## config.mk

```make
export PLATFORM = ihp-sg13g2
export DESIGN_NAME = ren_recovery_ctrl
export DESIGN_NICKNAME = d
export VERILOG_FILES = /design/src/rtl/rename_pkg.sv /design/src/rtl/ren_undo_log.sv /design/src/rtl/ren_recovery_ctrl.sv
export SDC_FILE = /design/constraint.sdc
export NUM_CORES = 2
export LEC_CHECK = 0
export BUFFER_PORTS_ARGS = -buffer_cell sg13g2_buf_4
export CAP_MARGIN = 20
export CORE_MARGIN = 20
export CORE_UTILIZATION = 58
export CTS_CLUSTER_DIAMETER = 60
export DETAILED_ROUTE_END_ITERATION = 12
export PLACE_DENSITY_LB_ADDON = 0.1
export SETUP_SLACK_MARGIN = 0.3
export SYNTH_ARGS = -nofsm -noshare
export SYNTH_HDL_FRONTEND = slang
export SYNTH_SLANG_ARGS = --single-unit
```

## constraint.sdc

```tcl
create_clock -name clk -period 2.3 [get_ports clk]
set_input_delay 0.115 -clock clk [delete_from_list [all_inputs] [get_ports clk]]
set_output_delay 0.115 -clock clk [all_outputs]
set_load 0.01 [all_outputs]
```

## src/rtl/rename_pkg.sv

```systemverilog
// Shared types for the rename recovery slice.
//   undo_rec_t  : one undo-log record (overwritten mapping + newly allocated PRN)
//   ren_state_e : recovery controller state
//   ARN_INVALID / ARN_ZERO : architectural register sentinels
// Record fields are sized by REC_ARN_BITS / REC_PRN_BITS; instances of the
// controller must not configure wider register numbers than these.
package rename_pkg;

  localparam int REC_ARN_BITS = 6;
  localparam int REC_PRN_BITS = 6;

  localparam logic [REC_ARN_BITS-1:0] ARN_INVALID = 6'd62;
  localparam logic [REC_ARN_BITS-1:0] ARN_ZERO    = 6'd63;

  typedef struct packed {
    logic [REC_ARN_BITS-1:0] arn;
    logic [REC_PRN_BITS-1:0] old_prn;
    logic [REC_PRN_BITS-1:0] new_prn;
  } undo_rec_t;

  typedef enum logic [1:0] {
    IDLE = 2'd0,
    WALK = 2'd1,
    DONE = 2'd2
  } ren_state_e;

endpackage

```

## src/rtl/ren_undo_log.sv

```systemverilog
// Circular undo log: multi-push at tail, multi-pop at head, single pop from tail.
// Pointers carry an extra wrap bit so full and empty are distinguishable.
// Ports:
//   clk, rst       : clock, asynchronous active-high reset (pointers only)
//   push_valid     : per-lane write enables, already qualified by the caller;
//                    valid lanes are packed into consecutive entries from tail
//   push_rec       : per-lane records
//   pop_count      : records to drop from head this cycle (already clamped)
//   pop_tail       : step tail back by one entry
//   head, tail     : current pointers
//   head_old_prn   : old_prn of entries head+0 .. head+MAX_OPERANDS-1
//   tail_rec       : record at tail-1 (the youngest entry)
module ren_undo_log
  import rename_pkg::*;
#(
  parameter  int MAX_OPERANDS = 3,
  parameter  int LOG_DEPTH    = 32,
  localparam int PTR_BITS     = $clog2(LOG_DEPTH) + 1,
  localparam int CNT_BITS     = $clog2(MAX_OPERANDS + 1)
) (
  input  logic                    clk,
  input  logic                    rst,
  input  logic [MAX_OPERANDS-1:0] push_valid,
  input  undo_rec_t               push_rec [MAX_OPERANDS],
  input  logic [CNT_BITS-1:0]     pop_count,
  input  logic                    pop_tail,
  output logic [PTR_BITS-1:0]     head,
  output logic [PTR_BITS-1:0]     tail,
  output logic [REC_PRN_BITS-1:0] head_old_prn [MAX_OPERANDS],
  output undo_rec_t               tail_rec
);

  localparam int IDX_BITS = PTR_BITS - 1;

  undo_rec_t           mem [LOG_DEPTH];
  logic [PTR_BITS-1:0] head_q;
  logic [PTR_BITS-1:0] tail_q;
  logic [PTR_BITS-1:0] wr_ptr [MAX_OPERANDS];
  logic [CNT_BITS-1:0] push_n;

  // Each valid lane lands at tail plus the number of valid lanes below it.
  always_comb begin
    push_n = '0;
    for (int unsigned i = 0; i < MAX_OPERANDS; i++) begin
      wr_ptr[i] = tail_q + PTR_BITS'(push_n);
      if (push_valid[i]) push_n = push_n + 1'b1;
    end
  end

  always_ff @(posedge clk) begin
    for (int unsigned i = 0; i < MAX_OPERANDS; i++) begin
      if (push_valid[i]) mem[wr_ptr[i][IDX_BITS-1:0]] <= push_rec[i];
    end
  end

  always_ff @(posedge clk or posedge rst) begin
    if (rst) begin
      head_q <= '0;
      tail_q <= '0;
    end else begin
      head_q <= head_q + PTR_BITS'(pop_count);
      if (pop_tail) tail_q <= tail_q - PTR_BITS'(1);
      else          tail_q <= tail_q + PTR_BITS'(push_n);
    end
  end

  always_comb begin
    for (int unsigned i = 0; i < MAX_OPERANDS; i++) begin
      head_old_prn[i] = mem[IDX_BITS'(head_q + PTR_BITS'(i))].old_prn;
    end
  end

  assign tail_rec = mem[IDX_BITS'(tail_q - PTR_BITS'(1))];
  assign head     = head_q;
  assign tail     = tail_q;

endmodule

```

## src/rtl/ren_recovery_ctrl.sv

```systemverilog
// Rename recovery controller: records every destination remap in an undo log,
// frees old PRNs when records retire, and on a flush walks the log backwards
// from tail to the flush point, restoring old mappings youngest-first and
// freeing the squashed new PRNs.
// Ports:
//   clk, rst                  : clock, asynchronous active-high reset
//   alloc_valid/arn/old/new   : per-lane remap records from the renamer
//   alloc_ready               : room for MAX_OPERANDS records and state IDLE
//   log_tail                  : tail pointer before this cycle's pushes
//   commit_count              : records retired from head this cycle
//   retire_free_valid/prn     : old PRNs of retired records
//   flush_valid, flush_ptr    : roll the log back to flush_ptr
//   restore_valid/arn/prn     : remap rewrite during the walk
//   walk_free_valid/prn       : squashed new PRN returned during the walk
//   rename_stall              : high whenever not IDLE
//   flush_done                : one-cycle pulse at the end of a flush
// Optional: define RENREC_PERF_EN to add saturating 32-bit counters
//   perf_flushes (accepted flushes) and perf_walk_cycles (cycles in WALK).
module ren_recovery_ctrl
  import rename_pkg::*;
#(
  parameter  int ARN_BITS     = 6,
  parameter  int PRN_BITS     = 6,
  parameter  int MAX_OPERANDS = 3,
  parameter  int LOG_DEPTH    = 32,
  localparam int PTR_BITS     = $clog2(LOG_DEPTH) + 1,
  localparam int CNT_BITS     = $clog2(MAX_OPERANDS + 1)
) (
  input  logic                    clk,
  input  logic                    rst,
  input  logic [MAX_OPERANDS-1:0] alloc_valid,
  input  logic [ARN_BITS-1:0]     alloc_arn     [MAX_OPERANDS],
  input  logic [PRN_BITS-1:0]     alloc_old_prn [MAX_OPERANDS],
  input  logic [PRN_BITS-1:0]     alloc_new_prn [MAX_OPERANDS],
  output logic                    alloc_ready,
  output logic [PTR_BITS-1:0]     log_tail,
  input  logic [CNT_BITS-1:0]     commit_count,
  output logic [MAX_OPERANDS-1:0] retire_free_valid,
  output logic [PRN_BITS-1:0]     retire_free_prn [MAX_OPERANDS],
  input  logic                    flush_valid,
  input  logic [PTR_BITS-1:0]     flush_ptr,
  output logic                    restore_valid,
  output logic [ARN_BITS-1:0]     restore_arn,
  output logic [PRN_BITS-1:0]     restore_prn,
  output logic                    walk_free_valid,
  output logic [PRN_BITS-1:0]     walk_free_prn,
  output logic                    rename_stall,
  output logic                    flush_done
`ifdef RENREC_PERF_EN
  ,
  output logic [31:0]             perf_flushes,
  output logic [31:0]             perf_walk_cycles
`endif
);

  ren_state_e              state_q, state_d;
  logic [PTR_BITS-1:0]     target_q;
  logic [PTR_BITS-1:0]     head, tail, occupancy;
  logic                    flush_accept, pop_tail;
  logic [MAX_OPERANDS-1:0] push_valid;
  logic [CNT_BITS-1:0]     pop_count;
  undo_rec_t               push_rec [MAX_OPERANDS];
  undo_rec_t               tail_rec;
  logic [REC_PRN_BITS-1:0] head_old_prn [MAX_OPERANDS];

  assign occupancy    = tail - head;
  assign alloc_ready  = (state_q == IDLE) &&
                        (occupancy <= PTR_BITS'(LOG_DEPTH - MAX_OPERANDS));
  assign flush_accept = (state_q == IDLE) && flush_valid;
  // A flush in the same cycle wins over the renamer's pushes.
  assign push_valid   = (alloc_ready && !flush_valid) ? alloc_valid : '0;
  assign pop_count    = (PTR_BITS'(commit_count) > occupancy) ? CNT_BITS'(occupancy)
                                                              : commit_count;
  assign log_tail     = tail;
  assign rename_stall = (state_q != IDLE);

  always_comb begin
    for (int unsigned i = 0; i < MAX_OPERANDS; i++) begin
      push_rec[i] = '{arn:     REC_ARN_BITS'(alloc_arn[i]),
                      old_prn: REC_PRN_BITS'(alloc_old_prn[i]),
                      new_prn: REC_PRN_BITS'(alloc_new_prn[i])};
      retire_free_valid[i] = (CNT_BITS'(i) < pop_count);
      retire_free_prn[i]   = PRN_BITS'(head_old_prn[i]);
    end
  end

  ren_undo_log #(
    .MAX_OPERANDS (MAX_OPERANDS),
    .LOG_DEPTH    (LOG_DEPTH)
  ) u_log (
    .clk          (clk),
    .rst          (rst),
    .push_valid   (push_valid),
    .push_rec     (push_rec),
    .pop_count    (pop_count),
    .pop_tail     (pop_tail),
    .head         (head),
    .tail         (tail),
    .head_old_prn (head_old_prn),
    .tail_rec     (tail_rec)
  );

  always_ff @(posedge clk or posedge rst) begin
    if (rst) begin
      state_q  <= IDLE;
      target_q <= '0;
    end else begin
      state_q <= state_d;
      if (flush_accept) target_q <= flush_ptr;
    end
  end

  // The walk shows the entry at tail-1 while stepping tail back onto it, so the
  // last restore happens in the cycle whose new tail equals the target.
  always_comb begin
    state_d         = state_q;
    pop_tail        = 1'b0;
    restore_valid   = 1'b0;
    walk_free_valid = 1'b0;
    flush_done      = 1'b0;
    unique case (state_q)
      IDLE: begin
        if (flush_valid) state_d = (tail != flush_ptr) ? WALK : DONE;
      end
      WALK: begin
        pop_tail        = 1'b1;
        restore_valid   = 1'b1;
        walk_free_valid = 1'b1;
        if ((tail - PTR_BITS'(1)) == target_q) state_d = DONE;
      end
      DONE: begin
        flush_done = 1'b1;
        state_d    = IDLE;
      end
      default: state_d = IDLE;
    endcase
  end

  assign restore_arn   = ARN_BITS'(tail_rec.arn);
  assign restore_prn   = PRN_BITS'(tail_rec.old_prn);
  assign walk_free_prn = PRN_BITS'(tail_rec.new_prn);

`ifdef RENREC_PERF_EN
  always_ff @(posedge clk or posedge rst) begin
    if (rst) begin
      perf_flushes     <= '0;
      perf_walk_cycles <= '0;
    end else begin
      if (flush_accept && (perf_flushes != '1)) perf_flushes <= perf_flushes + 32'd1;
      if ((state_q == WALK) && (perf_walk_cycles != '1))
        perf_walk_cycles <= perf_walk_cycles + 32'd1;
    end
  end
`endif

endmodule
```

**Yosys cells after proc, flatten, opt, wreduce, memory -nomap -nowiden**

Memories as Yosys holds them, arrays and structs flattened.
Index checks and enable logic that the tools add are counted.

- Bits in registers: 20
- Bits in writable memories: 576
- Input bits: 68
- Logic and storage cells: 51
- Memories kept: 1

- Add/subtract/negate cells: 10
- Order comparisons: 5
- Equal/unequal tests: 6
- Multiplexer cells: 18
- Reductions and logical operators: 7

Memory list:

| memory | words | width | rd ports | clocked after memory_dff | write ports | RTL line | RTL |
|---|---|---|---|---|---|---|---|
| u_log.mem | 32 | 18 | 4 | 0 | 3 | ren_undo_log.sv:35 | `undo_rec_t mem [LOG_DEPTH];` |

Operators with widths:

| kind | number |
|---|---|
| 6-bit by 2-bit adder with 6-bit output | 2 |
| 2-bit two-way mux | 6 |
| 1-bit two-way mux | 9 |
| 6-bit == test | 1 |
| 2-bit by 6-bit > comparator with 1-bit output | 1 |
| 6-bit by 5-bit less-or-equal comparator with 1-bit output (second input constant) | 1 |
| 6-bit two-way mux | 1 |
| 6-bit inequality test | 1 |
| 6-bit by 1-bit subtractor with 6-bit output (second input constant) | 1 |
| 6-bit subtractor | 1 |
| 5-bit by 1-bit adder with 5-bit output | 1 |
| 5-bit by 1-bit adder with 5-bit output (second input constant) | 1 |
| 5-bit by 2-bit adder with 5-bit output | 1 |
| 5-bit by 2-bit adder with 5-bit output (second input constant) | 1 |
| 1-bit by 2-bit < comparator with 1-bit output (first input constant) | 2 |
| 2-bit inequality test (second input constant) | 2 |
| 2-bit case mux with 2 select lines | 1 |
| 1-bit logical AND | 3 |
| 3-bit two-way mux | 1 |
| 1-bit by 1-bit adder with 2-bit output (second input constant) | 1 |
| 2-bit by 1-bit adder with 2-bit output (second input constant) | 1 |
| 2-bit by 1-bit == test with 1-bit output (second input constant) | 1 |
| 2-bit == test (second input constant) | 1 |
| 2-bit logical NOT | 1 |
| 4 further kinds | 4 |

**Logic depth before layout (Yosys ltp)**

- Word-level depth: 12
- Depth in mapped cells: 19
- Gate-level depth less buffers: 10

**Cells and area by module**

From an unflattened synthesis, not the netlist that was laid out.

- Cells, all modules: 4,833
- Area total of the unflattened synthesis: 80,293.2 µm²

Modules (own cells, without submodules):

| module | instances | cells an instance | area an instance (µm²) |
|---|---|---|---|
| ren_undo_log | 1 | 4,684 | 78,390.1 |
| ren_recovery_ctrl | 1 | 149 | 1,903.2 |

**Least setup slack after synthesis**

No wires, ideal clock.

- Kind: register to register
- Start point: reg u_log.tail_q[0] (netlist: u_log.tail[0])
- End point: mem u_log.mem[0][3] in the netlist's numbering
- Arrival time: 2,142 ps
- Data required time: 2,178 ps
- Setup slack: 35 ps
- Cell stages (with the launch flop): 19
- Buffers on the path: 8
- Period minus slack after synthesis: 2,265 ps
- Cells stage by stage: dfrbpq_1 buf_8 nand2b_2 buf_8 a221oi_1 or3_1 buf_8 mux2_2 a21o_2 buf_8 buf_16 nand2_2 mux2_1 buf_4 nand2_1 buf_8 buf_4 mux2_1 mux2_1

RTL lines:

| item | RTL line | RTL |
|---|---|---|
| start: declaration | ren_undo_log.sv:37 | `logic [PTR_BITS-1:0] tail_q;` |
| start signal: assignment | ren_undo_log.sv:62 | `if (pop_tail) tail_q <= tail_q - PTR_BITS'(1);` |
| start signal: assignment | ren_undo_log.sv:63 | `else tail_q <= tail_q + PTR_BITS'(push_n);` |
| end: declaration | ren_undo_log.sv:35 |  |

==> impl_results.md <==
* IO Count at ~120
* CP startpoint kind: register
* Mapped Area at 0.0814 mm2
* Worst slew pin tran at roughly 430 ps
* Maximum vdd drop at 24.2 mV
* Routed vias/inst at 7.48
* First-pass GRT wire length at 391 mm
* CTS tree: done
* Max-fanout violation count at 1
* Pre-Repair DR Iteration Count at 5
* DRC violations left at 0
* Fmax at 393 MHz
* Number of core rows at between 90 and 100
* PwrDens at roughly 550 mW/mm2
* Final Total Pwr at around 59000 uW
* Synth warnings at 1
* Synth unique cells at 43
* Die width at roughly 410 um
* Detailed placement HPWL at 222 mm
* WP data required at 2510 ps
* Failing checks: fanout limit, setup timing
* Fill cell count at 5344
* H-tree lvl count at 4
* Final setup violation count at 517
* Avg WL per Cell at 44.7 um
* Worst Path Max Fanout at 8
* RSZ-0062 raised after global routing: yes
* Final worst setup slack at -245 ps
* Antenna viol nets, final at 0
* Worst-case clock buffer depth at 3
* Skew final at 10.5 ps
* Share of cells above drive strength 1 at 0.259
* Synth Register Bits at 596
* Drt total wl at 296 mm
* Area after DPL at 0.0915 mm2
* Overall Global Routing Usage at 0.207
* Max-Cap Viols at 0
* Fin nets at 6631
* Fin crit share at 1.11
* Initial Util at 0.587
* Post-route cell area at roughly 0.11 mm2
* Routed via count at 49.6k
* Hold crit path type: primary input to register
* Pin count of the biggest net entering global routing at 17
* Die height at just over 400 um
* Most common cell after layout, fill and taps aside: nor2_1
* Max-slew violations at 0
* Syn_area_per_cell at 15.9 um2
* Most frequent cells in the layout: nor2_1, dfrbpq_1, tiehi
* Antenna diodes at 0
* Fin Setup TNS at -51300 ps
* Leak at 2.92 uW
* CP Capture Type: register
* Clk sinks at 596
* GPL Wtd Cong at 0.626
* Clk Tree Root Cell: buf_16
* Seq/Total Area, Yosys at 0.359
* Initial DRC Count at around 6.0k
* Minimum clock period at 2540 ps
* Core footprint at 0.139 mm2
* Reg clk slew, reported paths at 30 ps
* GR Overflow Total at 0
* Hold Fails Final Rpt at 0
* Full die area at 0.172 mm2
* Worst relative slew slack at 0.827
* Dpl ws at -277 ps
* Num tapcells at 0
* Synthesized instance count at around 5.1k
* CP arrival at around 2800 ps
* Top FF cell, synth: dfrbpq_1
* Antenna violations before repair at 0
* CP Class: register to register
* TritonCTS Buffers at approximately 110
* Worst skew pair latency at 360 ps
* Vias in the first global route at between 40k and 50k
* Area grow syn2layout at 33.4%
* Outcome: finished, violations left
* PortBufs at 117
* Reg-to-reg slack, setup at -240 ps
## Yosys cell counts, types with 2 or more instances
library cell	n	area share
or4_1	2	0.00036
dfrbpq_1	596	0.36
buf_8	61	0.018
nand2_2	4	0.00054
and3_1	3	0.00047
a22oi_1	83	0.011
mux4_1	269	0.13
nor2b_2	31	0.0048
o21ai_1	493	0.055
xnor2_1	30	0.0054
and2_1	38	0.0042
a21oi_2	15	0.0027
nand3b_1	4	0.00062
buf_4	110	0.020
nand3_1	187	0.021
nand2b_1	107	0.012
nor2_2	2	0.00027
xor2_1	11	0.0020
buf_2	147	0.016
nor4_2	21	0.0056
mux2_1	248	0.055
or2_1	17	0.0019
a221oi_1	196	0.035
or3_1	20	0.0031
nand2_1	323	0.029
and4_1	8	0.0014
inv_1	169	0.011
inv_2	5	0.00045
nor2_1	866	0.077
buf_1	375	0.033
a21oi_1	99	0.011
nor2b_1	124	0.014
nor3_1	232	0.026
nor4_1	87	0.012
a21o_1	51	0.0080
nand4_1	37	0.0049
nor3_2	37	0.0074
buf_16	8	0.0045
## where the power goes
part | total (uW) | switching [uW] | internal (uW)
Combinational | 27200 | 12300 | 14800
Clock | 12000 | 3930 | 8030
Sequential | 20300 | 2030 | 18300
Total | 59400 | 18300 | 41200
## area by class of cell
cell class	instances	area (um2)	area share
tie	576	4180	0.0385
clock buffer	134	5730	0.0528
inverter	174	956	0.00881
timing repair buffer	1454	21500	0.198
sequential	596	29200	0.269
clock inverter	39	281	0.00259
multi-input combinational	3649	46700	0.430
## state kept, by name, indices dropped and copies added (netlist names)
signal	cells
u_log.mem	576
target_q	6
u_log.head	6
u_log.tail	6
state_q	2
## through the flow
stage                     hold slack (ps)  utilization  std cells
after global placement                277        0.660       6140
after detailed placement              283        0.660       6140
final                                81.2        0.783       6622
after floorplan                       246            -       5696
after CTS                            8.81        0.732       6422
after global routing                 24.6        0.783       6622
## critical path, stage by stage (launching register included)
cell      delay [ps]
dfrbpq_2         180
nand2b_2         110
a221oi_1         240
or3_1            190
mux2_2           230
a21oi_2          160
buf_2            140
o21ai_1           80
buf_4            120
buf_1             70
a21o_1           150
o21ai_1          240
buf_4            210
buf_16           100
nor2_2            40
nor4_2           130
## worst paths after layout
| kind | startpoint | end | cells after the start |
|---|---|---|---|
| setup / recovery | u_log.tail[0] | u_log.mem[20][9] | 15 |
| hold / removal | alloc_old_prn[5] | u_log.mem[23][11] | 3 |
| setup reg to reg | u_log.tail[0] | u_log.mem[20][9] | 15 |
| hold reg to reg | u_log.head[5] | u_log.head[5] | 1 |
| max in group asynchronous | rst | u_log.tail[5] | 5 |
| min in group asynchronous | rst | target_q[1] | 3 |
## routing by layer
metal   wire, um  vias to the layer above  global-route usage  part of all wire
Metal3    126000                     4734               0.328              0.43
Metal5      2450                        -             0.00138            0.0083
Metal4     46800                      325              0.0522              0.16
Metal2    121000                    23323               0.463              0.41
Metal1         -                    21170                   -                 -
## logic make-up after synthesis
group / share of synthesized area
and+or+nand+nor: 0.226
AOI/OAI and AO/OA: 0.123
buffers and inverters: 0.103
DFF: 0.359
muxes: 0.181
xor gates and xnor gates: 0.00731
other: 0.0000892
## repair_timing
action | 4_1_cts | 5_1_grt
hold buffers | 55 | 0
pin swaps | 77 | 256
endpoints found under the setup margin | 621 | 623
resized for setup | 444 | 705
hold endpoints to repair | 132 | 0
setup buffers | 54 | 200
Power figures use the tool's default switching activity.
